==> config.mk <==
export PLATFORM = ihp-sg13g2
export DESIGN_NAME = line_addr_compose_flat
export DESIGN_NICKNAME = d
export VERILOG_FILES = /design/src/rtl/line_addr_compose_if.sv /design/src/rtl/line_addr_compose.sv /design/src/flat_wrapper.sv
export SDC_FILE = /design/constraint.sdc
export NUM_CORES = 1
export LEC_CHECK = 0
export BUFFER_PORTS_ARGS = -buffer_cell sg13g2_buf_2
export CORE_MARGIN = 22
export CORE_UTILIZATION = 46
export DETAILED_ROUTE_END_ITERATION = 7
export GPL_TIMING_DRIVEN = 0
export PLACE_DENSITY = 0.79
export SYNTH_ARGS = -nofsm -noshare
export SYNTH_HDL_FRONTEND = slang
export SYNTH_SLANG_ARGS = --single-unit
export TNS_END_PERCENT = 20
==> constraint.sdc <==
create_clock -name clk -period 0.8 [get_ports clk]
set_input_delay 0.08 -clock clk [delete_from_list [all_inputs] [get_ports clk]]
set_output_delay 0.08 -clock clk [all_outputs]
set_load 0.03 [all_outputs]
==> src/rtl/line_addr_compose_if.sv <==
// Request/beat-address bundle for line_addr_compose.
// master: the requester/consumer side; slave: the address composer.
interface line_addr_compose_if #(
  parameter int ADDR_W   = 32,
  parameter int INDEX_W  = 14,
  parameter int OFFSET_W = 6,
  parameter int TAG_W    = ADDR_W - INDEX_W - OFFSET_W
);
  logic                req_valid;
  logic                req_ready;
  logic [TAG_W-1:0]    req_tag;
  logic [INDEX_W-1:0]  req_index;
  logic [OFFSET_W-1:0] req_offset;
  logic                addr_valid;
  logic                addr_ready;
  logic [ADDR_W-1:0]   addr_out;
  logic                addr_last;
  logic                done;
  logic                busy;

  modport master (
    output req_valid, req_tag, req_index, req_offset, addr_ready,
    input  req_ready, addr_valid, addr_out, addr_last, done, busy
  );

  modport slave (
    input  req_valid, req_tag, req_index, req_offset, addr_ready,
    output req_ready, addr_valid, addr_out, addr_last, done, busy
  );
endinterface

==> src/rtl/line_addr_compose.sv <==
// line_addr_compose: rebuilds full byte addresses {tag, index, offset} for
// one cache line and streams them as a per-beat burst with a last flag and a
// completion pulse.
// Optional feature macro: CRIT_WORD_FIRST_EN -- when defined the burst starts
// at the beat holding req_offset and wraps within the line; otherwise it
// always starts at offset 0.
//
// state | meaning
// IDLE  | ready for a line request, no address presented
// BURST | presenting beat addresses until the last one is accepted
module line_addr_compose #(
  parameter int ADDR_W   = 32,
  parameter int INDEX_W  = 14,
  parameter int OFFSET_W = 6,
  parameter int BEAT_W   = 2,
  parameter int TAG_W    = ADDR_W - INDEX_W - OFFSET_W
) (
  input logic               clk,
  input logic               rst,
  line_addr_compose_if.slave bus
);

  localparam int BEATS = 2 ** (OFFSET_W - BEAT_W);
  localparam int CNT_W = (OFFSET_W > BEAT_W) ? (OFFSET_W - BEAT_W) : 1;
  localparam logic [OFFSET_W-1:0] BEAT_STEP = OFFSET_W'(2 ** BEAT_W);
  localparam logic [OFFSET_W-1:0] LOW_MASK  = OFFSET_W'(2 ** BEAT_W - 1);
  localparam logic [CNT_W-1:0]    LAST_CNT  = CNT_W'(BEATS - 1);

  if (OFFSET_W < BEAT_W || TAG_W < 1) begin : g_param_check
    $fatal(1, "line_addr_compose: need OFFSET_W >= BEAT_W and TAG_W >= 1");
  end

  typedef enum logic {IDLE, BURST} state_t;

  state_t              state_q, state_d;
  logic [TAG_W-1:0]    tag_q, tag_d;
  logic [INDEX_W-1:0]  index_q, index_d;
  logic [OFFSET_W-1:0] off_q, off_d;
  logic [CNT_W-1:0]    cnt_q, cnt_d;
  logic                done_q, done_d;
  logic                last;

`ifndef CRIT_WORD_FIRST_EN
  // Offset is accepted on the port but has no effect on a linear burst.
  logic unused_req_offset;
  assign unused_req_offset = ^bus.req_offset;
`endif

  assign last = (cnt_q == LAST_CNT);

  // State and burst registers, synchronous reset.
  always_ff @(posedge clk) begin
    if (rst) begin
      state_q <= IDLE;
      tag_q   <= '0;
      index_q <= '0;
      off_q   <= '0;
      cnt_q   <= '0;
      done_q  <= 1'b0;
    end else begin
      state_q <= state_d;
      tag_q   <= tag_d;
      index_q <= index_d;
      off_q   <= off_d;
      cnt_q   <= cnt_d;
      done_q  <= done_d;
    end
  end

  // Next-state: latch the line on request, step the offset on each accepted beat.
  always_comb begin
    state_d = state_q;
    tag_d   = tag_q;
    index_d = index_q;
    off_d   = off_q;
    cnt_d   = cnt_q;
    done_d  = 1'b0;
    case (state_q)
      IDLE: begin
        if (bus.req_valid) begin
          tag_d   = bus.req_tag;
          index_d = bus.req_index;
`ifdef CRIT_WORD_FIRST_EN
          off_d   = bus.req_offset & ~LOW_MASK;
`else
          off_d   = '0;
`endif
          cnt_d   = '0;
          state_d = BURST;
        end
      end
      BURST: begin
        if (bus.addr_ready) begin
          // Offset wraps inside the line; it never carries into the index.
          off_d = off_q + BEAT_STEP;
          if (last) begin
            cnt_d   = '0;
            done_d  = 1'b1;
            state_d = IDLE;
          end else begin
            cnt_d = cnt_q + CNT_W'(1);
          end
        end
      end
      default: state_d = IDLE;
    endcase
  end

  assign bus.req_ready  = (state_q == IDLE);
  assign bus.addr_valid = (state_q == BURST);
  assign bus.busy       = (state_q == BURST);
  assign bus.addr_last  = (state_q == BURST) && last;
  assign bus.addr_out   = (state_q == BURST) ? {tag_q, index_q, off_q} : '0;
  assign bus.done       = done_q;

endmodule

==> src/flat_wrapper.sv <==
// flat-port wrapper written by rule: the top's interface ports become plain ports
module line_addr_compose_flat 
#(
  parameter int ADDR_W   = 32,
  parameter int INDEX_W  = 14,
  parameter int OFFSET_W = 6,
  parameter int BEAT_W   = 2,
  parameter int TAG_W    = ADDR_W - INDEX_W - OFFSET_W
)
  (clk, rst, bus_req_valid, bus_req_tag, bus_req_index, bus_req_offset, bus_addr_ready, bus_req_ready, bus_addr_valid, bus_addr_out, bus_addr_last, bus_done, bus_busy);
  line_addr_compose_if #(.ADDR_W(ADDR_W), .INDEX_W(INDEX_W), .OFFSET_W(OFFSET_W), .TAG_W(TAG_W)) bus_i ();
  input logic clk;
  input logic rst;
  input wire logic [$bits(bus_i.req_valid)-1:0] bus_req_valid;
  input wire logic [$bits(bus_i.req_tag)-1:0] bus_req_tag;
  input wire logic [$bits(bus_i.req_index)-1:0] bus_req_index;
  input wire logic [$bits(bus_i.req_offset)-1:0] bus_req_offset;
  input wire logic [$bits(bus_i.addr_ready)-1:0] bus_addr_ready;
  output wire logic [$bits(bus_i.req_ready)-1:0] bus_req_ready;
  output wire logic [$bits(bus_i.addr_valid)-1:0] bus_addr_valid;
  output wire logic [$bits(bus_i.addr_out)-1:0] bus_addr_out;
  output wire logic [$bits(bus_i.addr_last)-1:0] bus_addr_last;
  output wire logic [$bits(bus_i.done)-1:0] bus_done;
  output wire logic [$bits(bus_i.busy)-1:0] bus_busy;
  assign bus_i.req_valid = bus_req_valid;
  assign bus_i.req_tag = bus_req_tag;
  assign bus_i.req_index = bus_req_index;
  assign bus_i.req_offset = bus_req_offset;
  assign bus_i.addr_ready = bus_addr_ready;
  assign bus_req_ready = bus_i.req_ready;
  assign bus_addr_valid = bus_i.addr_valid;
  assign bus_addr_out = bus_i.addr_out;
  assign bus_addr_last = bus_i.addr_last;
  assign bus_done = bus_i.done;
  assign bus_busy = bus_i.busy;
  line_addr_compose #(.ADDR_W(ADDR_W), .INDEX_W(INDEX_W), .OFFSET_W(OFFSET_W), .BEAT_W(BEAT_W), .TAG_W(TAG_W)) u_core (.clk(clk), .rst(rst), .bus(bus_i));
endmodule
==> key figures, run 1 <==
Outcome
  – Status: finished with violations
  – Failing checks: setup timing

Pwr
  – Power Dens Cells: 732 mW/mm²
  – Pleak: 153 nW
  – Psw: 0.786 mW
  – Reg power frac: 0.612
  – Clock Power Share: 0.220
  – Int Pwr: 3.39 mW
  – Sw frac: 0.188
  – Comb pwr share: 0.167
  – Worst vdd ir: 6.03 mV

Finish
  – Leading cell types in the layout, fill and taps excluded: buf_8, tiehi, nand2_1
  – Design area: 0.00571 mm²
  – Share of layout cells above drive strength 1: 0.417
  – Final Util: 0.804
  – Antenna Cells: 0
  – Synthesis-to-layout area growth: 68.3%
  – Final nets: 376
  – Most common library cell in the layout ignoring fill and taps: buf_8

Route
  – DRT Metal2 WL: 5.37 mm
  – Metal4 wire len: 267 µm
  – DRC errors left: 0
  – Detail Route Antenna Nets: 0
  – Starting DRT DRC Count: 68
  – Vias/cell: 5.28
  – Routed wl Metal3: 3.36 mm
  – Final wirelength: 9.00 mm
  – Routed len/inst: 26.1 µm
  – First-pass DRT Iterations: 4
  – Vias post-DR: 1823

Synthesis
  – Yosys reg bits: 36
  – Post-Synthesis Cells: 206
  – Mapped Avg Cell Area: 16.5 µm²
  – Post-Syn Area: 0.00339 mm²
  – Synth warnings: 1
  – Sequential element share of the synthesized area: 0.520
  – Distinct cells, synth: 29

Clocking
  – TritonCTS clock tree: built
  – Root buf cell: buf_4
  – Clk sinks: 36
  – Clk pin slew, worst setup/hold paths: 0.04 ns
  – Clock Tree Buf Depth: 2
  – CTS buffer count: 9
  – Clk Latency, worst-skew pair: 0.22 ns
  – H-tree depth: 3

Worst setup path
  – CP max stage cell: dfrbpq_2
  – Critical path's top delay family: buffers and inverters
  – Worst Setup End Kind: primary output
  – Bufs and invs on worst path: 5
  – CP Max Fanout: 5
  – Startpoint Class: flop
  – Slowest stage delay, CP: 0.22 ns
  – Cells along the critical path: buf_8, buf_16, buf_16, buf_1, and2_1, buf_8
  – Arr. time, crit path: 0.95 ns
  – Worst Path Required: 0.72 ns
  – CP Class: reg -> out

Timing
  – Worst Clk Skew: 0.00499 ns
  – Max-fanout violation count: 0
  – RSZ-0062 raised after global routing: true
  – Final setup vio count: 68
  – Final WS setup: -0.227 ns
  – Slew headroom: 0.905
  – Fin crit share: 1.28
  – Final Critical Period: 1.03 ns
  – Worst-Margin Slew: 0.239 ns
  – Highest clock rate: 974 MHz
  – Fin. Hold Viols: 0
  – Max Transition Viols Final: 0

Worst hold path
  – Worst min path class: in -> reg

Floorplan
  – Row cnt: 22
  – Initial Util: 0.478
  – Height of the chip: 130 µm
  – N_taps: 0
  – Die Wd: 130 µm
  – DIE AREA: 0.0169 mm²
  – I/O pins: 73
  – CORE AREA: 0.00711 mm²

Place
  – Dpl hpwl: 5.86 mm
  – Port Buffers: 63
  – GP Congestion: 0.525
  – DP Area: 0.00434 mm²

Global routing
  – Metal4 GRT Util: 0.00163
  – Global-route wire length before repair: 13.3 mm
  – Metal2 global-route usage: 0.205
  – Top Usage Layer GRT: Metal2
  – Metal3 Resource Use GR: 0.0925
  – GRT Total Usage: 0.0712
  – Vias in the first global route: 1811
  – Grt total ovfl: 0
  – Largest net degree at the start of global routing: 9
  – Antenna violations before repair: 0

Flow run
  – Max cap viols: 0
-- cell usage after synthesis --
cell | instances | area, µm²
nand2_1 | 46 | 334
buf_16 | 1 | 45.4
nand3b_1 | 2 | 25.4
buf_2 | 3 | 27.2
nor2b_1 | 1 | 9.07
nor3_2 | 1 | 16.3
xor2_1 | 1 | 14.5
a21oi_1 | 32 | 290
nand3_1 | 2 | 18.1
and4_1 | 1 | 14.5
and3_1 | 2 | 25.4
and2_1 | 31 | 281
xnor2_1 | 1 | 14.5
and3_2 | 1 | 12.7
nor3_1 | 4 | 36.3
nand4_1 | 2 | 21.8
tielo | 1 | 7.26
buf_1 | 8 | 58.1
nor2_1 | 3 | 21.8
a22oi_1 | 2 | 21.7
nand2b_1 | 3 | 27.2
nand2_2 | 10 | 109
mux2_1 | 1 | 18.1
o21ai_1 | 1 | 9.07
tiehi | 1 | 7.26
buf_8 | 6 | 142
dfrbpq_1 | 36 | 1760
inv_1 | 2 | 10.9
nor2b_2 | 1 | 12.7
-- layer usage --
layer | vias up | part of all wire
Metal1 | 931 | -
Metal3 | 55 | 0.37
Metal5 | - | 0.00022
Metal4 | 2 | 0.030
Metal2 | 835 | 0.60
-- stage by stage --
| stage | setup TNS [ns] | worst slack [ns] | total power, mW | std cells | hold WS (ns) |
|---|---|---|---|---|---|
| 6_report | -11.03 | -0.227 | 4.18 | 345 | 0.0214 |
| 5_1_grt | -14.70 | -0.289 | 4.32 | 345 | 0.00310 |
| 4_1_cts | -7.55 | -0.216 | 4.15 | 342 | 0.0118 |
| 3_5_place_dp | -16.38 | -0.466 | 2.99 | 319 | 0.223 |
| 3_3_place_gp | -0.690 | -0.0459 | 2.96 | 305 | 0.247 |
| 2_1_floorplan | 0 | 0.00348 | 2.83 | 242 | 0.179 |
-- logic make-up (layout without fill, tap and decap cells) --
group,count (synthesis),in the layout,share of synthesized area
other,2,38,0.00428
multiplexers,1,1,0.00534
buffers and inverters,20,123,0.0834
AND/OR/NAND/NOR,110,110,0.284
AO/OA/AOI/OAI,35,35,0.0946
flip-flops,36,36,0.520
XOR/XNOR,2,2,0.00855
-- worst paths after layout --
kind	cells after the start	slack, ns	endpoint	from
worst min register to register	2	0.30	u_core.index_q[7]	u_core.index_q[7]
worst min-delay path	3	0.02	u_core.tag_q[5]	bus_req_tag[5]
worst max-delay path	6	-0.23	bus_addr_out[31]	u_core.bus.addr_valid
worst max register to register	9	-0.22	u_core.tag_q[8]	u_core.bus.addr_valid
-- final cells by class --
type                            count  area [µm²]
Fill cell                         282        1390
Inverter                            2        16.3
Tie cell                           38         276
Multi-Input combinational cell    148        1470
Timing Repair Buffer               87        1600
Clock buffer                       12         152
Buffer                             18         406
Sequential cell                    36        1770
Clock inverter                      4        21.8
-- worst reg2reg max path: stages (launching register included) --
cell and delay (ns):
dfrbpq_2 0.21, buf_1 0.09, buf_1 0.08, nor2b_2 0.08
buf_8 0.10, buf_16 0.08, buf_16 0.07, buf_16 0.07
nand2_2 0.05, a21oi_1 0.06
-- sequential cells by signal (all words and copies together), names as in the netlist --
name,flops
u_core.index_q,14
u_core.tag_q,12
u_core.cnt_q,4
u_core.off_q,4
u_core.bus.addr_valid,1
u_core.bus.done,1
-- power groups by stage --
stage	registers [mW]	logic (mW)	clock network, mW
6_report	2.56	0.700	0.921
5_1_grt	2.56	0.738	1.02
3_5_place_dp	2.58	0.409	0
2_1_floorplan	2.58	0.255	0
3_3_place_gp	2.58	0.382	0
4_1_cts	2.55	0.659	0.937
-- timing repair --
item                                    CTS  global route
endpoints found under the hold margin     1             1
endpoints found under the setup margin   64            68
pin swaps                                15             8
hold buffers                              2             1
setup buffers                             5             2
gates resized for setup                 123            25
Note: power is estimated with default switching activity, not from simulation.
==> run 2: changes to the inputs <==
Settings changed: ABC_AREA set to 1.
==> run 2 against run 1 <==
Net effect: synthesized cell count up 16%; count of clock-buffer cells in the layout down 3; die area shrank 0.75%; sequential share of layout area grew 0.58 points; area after synthesis down 1.1%; non-clock buffer count is 7 lower; critical path type is now reg -> reg; the flow still finishes with violations (setup timing); setup slack better by 0.041 ns; power increased by 1.6%; via count increased by 6.6%.
==> key figures, run 2 <==
Global routing
  – Grt total ovfl: 0 (unchanged)
  – Antenna violations before repair: 0 (unchanged)
  – Largest net degree at the start of global routing: 9 (unchanged)
  – Vias in the first global route: 1902 (+5.0%)
  – GRT Total Usage: 0.0795 (+0.00835)
  – Global-route wire length before repair: 13.7 mm (+3.0%)

Timing
  – RSZ-0062 raised after global routing: true
  – Highest clock rate: 1010 MHz (+4.1%)
  – Fin Hold WS: 0.0580 ns (+0.0366 ns)
  – Worst Clk Skew: 0.00484 ns (-0.000156 ns)
  – Final setup vio count: 67 (-1.5%)
  – Fin. Hold Viols: 0 (unchanged)
  – Worst-Margin Slew: 0.231 ns (-0.00778 ns)
  – Fin crit share: 1.23 (-0.0510)
  – Max Transition Viols Final: 0 (unchanged)
  – Final Critical Period: 0.986 ns (-0.0408 ns)
  – Final WS setup: -0.186 ns (+0.0408 ns)
  – Slew headroom: 0.908 (+0.00310)
  – Max-fanout violation count: 0 (unchanged)

Pwr
  – Worst vdd ir: 9.34 mV (+55%)
  – Pleak: 162 nW (+5.9%)
  – Tot Pwr: 4.25 mW (+1.6%)
  – Power Dens Cells: 759 mW/mm² (+3.8%)

Clocking
  – Clk Latency, worst-skew pair: 0.23 ns (about the same)
  – CTS buffer count: 9 (unchanged)
  – TritonCTS clock tree: built
  – Clk sinks: 36 (unchanged)
  – Clk pin slew, worst setup/hold paths: 0.04 ns (about the same)
  – H-tree depth: 3 (unchanged)
  – Root buf cell: buf_4
  – Clock Tree Buf Depth: 2 (unchanged)

Place
  – Dpl hpwl: 6.25 mm (+6.8%)
  – GP Congestion: 0.500 (-4.8%)
  – Pre-CTS setup slack: -0.441 ns (+0.0246 ns)
  – Port Buffers: 64 (+1.6%)
  – DP Area: 0.00429 mm² (-0.96%)

Synthesis
  – Distinct cells, synth: 21 (-28%)
  – Synth top area share: 0.525 (+0.00589)
  – Sequential element share of the synthesized area: 0.525 (+0.00589)
  – Top post-synthesis cells by count: inv_1, nand2_1, dfrbpq_1, a21oi_1, o21ai_1
  – Synth top area cells: dfrbpq_1, inv_1, nand2_1
  – Synth warnings: 1 (unchanged)
  – Post-Syn Area: 0.00336 mm² (-1.1%)
  – Synth area leader: dfrbpq_1
  – Most frequent cell after synthesis: inv_1
  – Mapped Avg Cell Area: 14.0 µm² (-15%)
  – Most used DFF post-synth: dfrbpq_1
  – Post-Synthesis Cells: 239 (+16%)
  – Yosys reg bits: 36 (unchanged)

Route
  – DRC errors left: 0 (unchanged)
  – Vias/cell: 5.25 (-0.57%)
  – Vias post-DR: 1944 (+6.6%)
  – First-pass DRT Iterations: 4 (unchanged)
  – Detail Route Antenna Nets: 0 (unchanged)
  – Routed len/inst: 25.4 µm (-2.5%)
  – Final wirelength: 9.41 mm (+4.5%)
  – Starting DRT DRC Count: 153 (+130%)

Worst setup path
  – Critical path's top delay family: buffers and inverters
  – CP max stage cell: dfrbpq_2
  – CP Max Fanout: 8 (+3)
  – CP Class: reg -> reg
  – Bufs and invs on worst path: 5 (unchanged)
  – Startpoint Class: flop
  – Worst Path Required: 0.90 ns (+0.18 ns)
  – Cells along the critical path: buf_8, inv_8, nand2_2, buf_16, buf_16, buf_16, o21ai_1, a21oi_1
  – Slowest stage delay, CP: 0.19 ns (-0.03 ns)
  – Arr. time, crit path: 1.08 ns (+0.13 ns)
  – Worst Setup End Kind: flop
  – Cell with the most instances on the worst path: buf_16

Finish
  – Reg with most FFs: u_core.index_q
  – Final nets: 404 (+7.4%)
  – Final Util: 0.792 (-0.0119)
  – Max FFs per register: 14 (unchanged)
  – Area of the multi-input gates: 0.00115 mm² (-22%)
  – Top flop regs: u_core.index_q: 14 flops, u_core.tag_q: 12 flops
  – Fillcell total: 250 (-11%)
  – Leading cell types in the layout, fill and taps excluded: buf_8, buf_2, tiehi
  – Register Area: 0.00177 mm² (-0.21%)
  – Antenna Cells: 0 (unchanged)
  – Design area: 0.00560 mm² (-2.0%)
  – Synthesis-to-layout area growth: 66.8%
  – Share of layout cells above drive strength 1: 0.427 (+0.00964)

Floorplan
  – DIE AREA: 0.0167 mm² (-0.75%)
  – N_taps: 0 (unchanged)
  – Die Wd: 129 µm (-0.37%)
  – Initial Util: 0.475 (-0.00269)
  – Row cnt: 22 (unchanged)
  – CORE AREA: 0.00707 mm² (-0.56%)
  – Height of the chip: 129 µm (-0.37%)
  – I/O pins: 73 (unchanged)

Outcome
  – Status: finished with violations
  – Failing checks: setup timing

Flow run
  – Max cap viols: 0 (unchanged)

Worst hold path
  – Worst min path class: in -> reg
## run 2: cell types whose count changed in the layout (fill, tap and decap cells not counted), moves of 3 or more
| cell | change |
|---|---|
| inv_1 | +30 |
| and2_2 | -6 |
| inv_2 | +29 |
| nand2_1 | -11 |
| buf_2 | +4 |
| a21oi_2 | -7 |
| buf_1 | -9 |
| a21oi_1 | +7 |
| nor3_1 | -3 |
| o21ai_1 | +30 |
| nor2_1 | +3 |
| and2_1 | -25 |
## run 2: metrics by stage
step | TNS [ns] | std cells
after global routing | -10.52 | 370
after floorplan | -0.223 | 275
after detailed placement | -14.10 | 351
final | -7.29 | 370
after global placement | -0.267 | 339
after CTS | -6.69 | 370
## run 2: routing by layer
metal   GRT usage  vias up  wire (µm)
Metal3     0.0996       84       3270
Metal1          -      971          -
Metal2      0.234      887       5600
Metal5          0        -          0
Metal4    0.00203        2        542
## run 2: area by class of cell
cell class	count	share of cell area
Inverter	62	0.0729
Clock inverter	4	0.00389
Sequential cell	36	0.315
Buffer	15	0.0590
Multi-Input combinational cell	123	0.206
Tie cell	38	0.0493
Clock buffer	9	0.0233
Timing Repair Buffer	83	0.271
## run 2: report_power, final
group          internal [mW]  switching (mW)
Clock                  0.427           0.442
Sequential              2.56          0.0452
Combinational          0.404           0.366
Total                   3.40           0.854
## run 2: cell families after synthesis
logic type | count (synthesis) | synth area share
other | 2 | 0.00432
DFF | 36 | 0.525
and+or+nand+nor | 60 | 0.142
buffers and inverters | 78 | 0.158
AOI/OAI and AO/OA | 63 | 0.170
## run 2: timing repair
action / in CTS / in global routing
hold buffers: 1 / 0
setup endpoints to repair: 67 / 69
pin swaps: 8 / 5
setup buffers: 6 / 0
resized for setup: 153 / 16
endpoints found under the hold margin: 1 / 0
## run 2: worst paths after layout
check                                           start           endpoint  slack [ns]  cells after the start
worst max-delay path            u_core.bus.addr_valid  u_core.index_q[9]       -0.19                      8
worst min-delay path                 bus_req_index[4]  u_core.index_q[4]        0.06                      3
worst max register to register  u_core.bus.addr_valid  u_core.index_q[9]       -0.19                      8
worst min register to register       u_core.tag_q[10]   u_core.tag_q[10]        0.29                      2
## run 2: worst register-to-register path: stages, from the launching register on
cell and delay (ns):
dfrbpq_2 0.19, buf_8 0.09, inv_8 0.03, nand2_2 0.09
buf_16 0.12, buf_16 0.08, buf_16 0.07, o21ai_1 0.12
a21oi_1 0.07
==> run 3: changes to the inputs <==
Settings changed: ABC_AREA 1 to not set, PLACE_DENSITY 0.79 to 0.78.
==> run 3 against run 2 <==
Net effect: the flow still finishes with violations (setup timing); die area up 0.75%; worst hold slack got worse by 0.036 ns; utilization up 0.47 points; cell count is 7.6% lower; register-to-register slack improved by 0.05 ns; critical path depth shrank 2; critical endpoint is now bus_addr_out[8].
==> key figures, run 3 (synthesis results as in run 1) <==
Finish
  – Final Util: 0.797 (+0.00474)
  – Share of layout cells above drive strength 1: 0.395 (-0.0323)
  – Max FFs per register: 14 (unchanged)
  – Top flop regs: u_core.index_q: 14 flops, u_core.tag_q: 12 flops
  – Final nets: 373 (-7.7%)
  – Reg with most FFs: u_core.index_q
  – Most common library cell in the layout ignoring fill and taps: buf_8
  – Leading cell types in the layout, fill and taps excluded: buf_8, tiehi, dfrbpq_1
  – Synthesis-to-layout area growth: 66.8% (about the same)
  – Fillcell total: 260 (+4.0%)
  – Register Area: 0.00177 mm² (+0.21%)
  – Area of the multi-input gates: 0.00143 mm² (+24%)
  – Antenna Cells: 0 (unchanged)
  – Fin cells: 342 (-7.6%)

Clocking
  – TritonCTS clock tree: built
  – H-tree depth: 3 (unchanged)
  – Clock Tree Buf Depth: 2 (unchanged)
  – Clk pin slew, worst setup/hold paths: 0.05 ns (about the same)
  – Root buf cell: buf_4
  – Clk sinks: 36 (unchanged)
  – Clk Latency, worst-skew pair: 0.22 ns (about the same)
  – CTS buffer count: 9 (unchanged)

Floorplan
  – Initial Util: 0.478 (+0.00269)
  – N_taps: 0 (unchanged)
  – Row cnt: 22 (unchanged)
  – Die Wd: 130 µm (+0.37%)
  – CORE AREA: 0.00711 mm² (+0.57%)
  – I/O pins: 73 (unchanged)
  – DIE AREA: 0.0169 mm² (+0.75%)
  – Height of the chip: 130 µm (+0.37%)

Place
  – Pre-CTS setup slack: -0.443 ns (-0.00135 ns)
  – Port Buffers: 63 (-1.6%)
  – GP Congestion: 0.523 (+4.7%)
  – Dpl hpwl: 5.68 mm (-9.1%)
  – # placed instances: 319 (-9.1%)

Worst setup path
  – Worst Setup End Kind: primary output
  – Worst Path Required: 0.72 ns (-0.18 ns)
  – Slowest stage delay, CP: 0.21 ns (+0.02 ns)
  – Cells along the critical path: buf_8, buf_16, buf_16, buf_16, and2_1, buf_8
  – Cell with the most instances on the worst path: buf_16
  – CP Max Fanout: 8 (unchanged)
  – CP max stage cell: dfrbpq_2
  – CP Class: reg -> out
  – Arr. time, crit path: 0.93 ns (-0.15 ns)
  – Startpoint Class: flop
  – Worst R2R Setup Slack: -0.14 ns (+0.05 ns)

Timing
  – Worst Clk Skew: 0.00805 ns (+0.00321 ns)
  – Final WS setup: -0.207 ns (-0.0204 ns)
  – Max Transition Viols Final: 0 (unchanged)
  – Slew headroom: 0.918 (+0.0101)
  – RSZ-0062 raised after global routing: true
  – Final Critical Period: 1.01 ns (+0.0204 ns)
  – Fin crit share: 1.26 (+0.0255)
  – Highest clock rate: 993 MHz (-2.0%)
  – Fin. Hold Viols: 0 (unchanged)
  – Worst-Margin Slew: 0.206 ns (-0.0252 ns)
  – Final setup vio count: 61 (-9.0%)
  – Fin Hold WS: 0.0220 ns (-0.0360 ns)
  – Max-fanout violation count: 0 (unchanged)

Route
  – Vias/cell: 5.01 (-4.6%)
  – Final wirelength: 7.78 mm (-17%)
  – Starting DRT DRC Count: 30 (-80%)
  – DRC errors left: 0 (unchanged)
  – Detail Route Antenna Nets: 0 (unchanged)
  – Routed len/inst: 22.7 µm (-11%)
  – Vias post-DR: 1714 (-12%)
  – First-pass DRT Iterations: 4 (unchanged)

Pwr
  – Pleak: 159 nW (-1.8%)
  – Power Dens Cells: 734 mW/mm² (-3.4%)
  – Worst vdd ir: 7.24 mV (-22%)

Global routing
  – Largest net degree at the start of global routing: 9 (unchanged)
  – GRT Total Usage: 0.0651 (-0.0145)
  – Grt total ovfl: 0 (unchanged)
  – Vias in the first global route: 1799 (-5.4%)
  – Global-route wire length before repair: 12.3 mm (-10%)
  – Antenna violations before repair: 0 (unchanged)

Outcome
  – Failing checks: setup timing
  – Status: finished with violations

Flow run
  – Max cap viols: 0 (unchanged)

Worst hold path
  – Worst min path class: in -> reg
[run 3: cell types whose count changed in the layout (fill, tap and decap cells not counted), moves of 8 or more]
cell     delta
nand2_1     +9
o21ai_1    -30
inv_2      -28
buf_1       +8
and2_1     +29
inv_1      -30
[run 3: final timing paths]
kind,startpoint,end,cells past startpoint
max,u_core.bus.addr_valid,bus_addr_out[8],6
min,bus_req_index[11],u_core.index_q[11],3
max reg2reg,u_core.bus.addr_valid,u_core.off_q[5],5
min reg2reg,u_core.tag_q[5],u_core.tag_q[5],2
[run 3: critical path, delay by kind of cell, from the launching register on]
| kind | cells | cell delay, ns |
|---|---|---|
| flops | 1 | 0.21 |
| buf+inv | 5 | 0.37 |
| simple gates | 1 | 0.11 |
[run 3: timing repair]
item	CTS	global route
endpoints found under the setup margin	63	63
hold buffers	1	0
resized for setup	131	9
pin swaps	22	2
hold endpoints to repair	2	0
setup buffers	4	2
[run 3: where the power goes]
group / switching (mW) / internal, mW / total, mW
sequential: 0.0311 / 2.53 / 2.56
combinational: 0.280 / 0.396 / 0.676
clock: 0.450 / 0.469 / 0.920
total: 0.762 / 3.39 / 4.15
[run 3: cell type report]
type / instances / share of cell area
Inverter: 2 / 0.00224
Timing Repair Buffer: 84 / 0.277
Multi-Input combinational cell: 148 / 0.253
Clock buffer: 12 / 0.0269
Buffer: 18 / 0.0756
Tie cell: 38 / 0.0487
Clock inverter: 4 / 0.00384
Sequential cell: 36 / 0.312
[run 3: per-stage QoR]
stage	setup TNS [ns]	total power, mW	cell area, µm²
2_1_floorplan	0	2.83	3660
3_3_place_gp	-0.671	2.96	4230
3_5_place_dp	-16.35	2.99	4340
4_1_cts	-7.67	4.16	5600
5_1_grt	-11.18	4.30	5660
6_report	-8.14	4.15	5660
[run 3: per-layer routing]
metal	GRT usage	vias up	wire length, µm
Metal5	0	-	0
Metal4	0.000817	0	254
Metal3	0.103	41	3380
Metal2	0.164	743	4140
Metal1	-	930	-
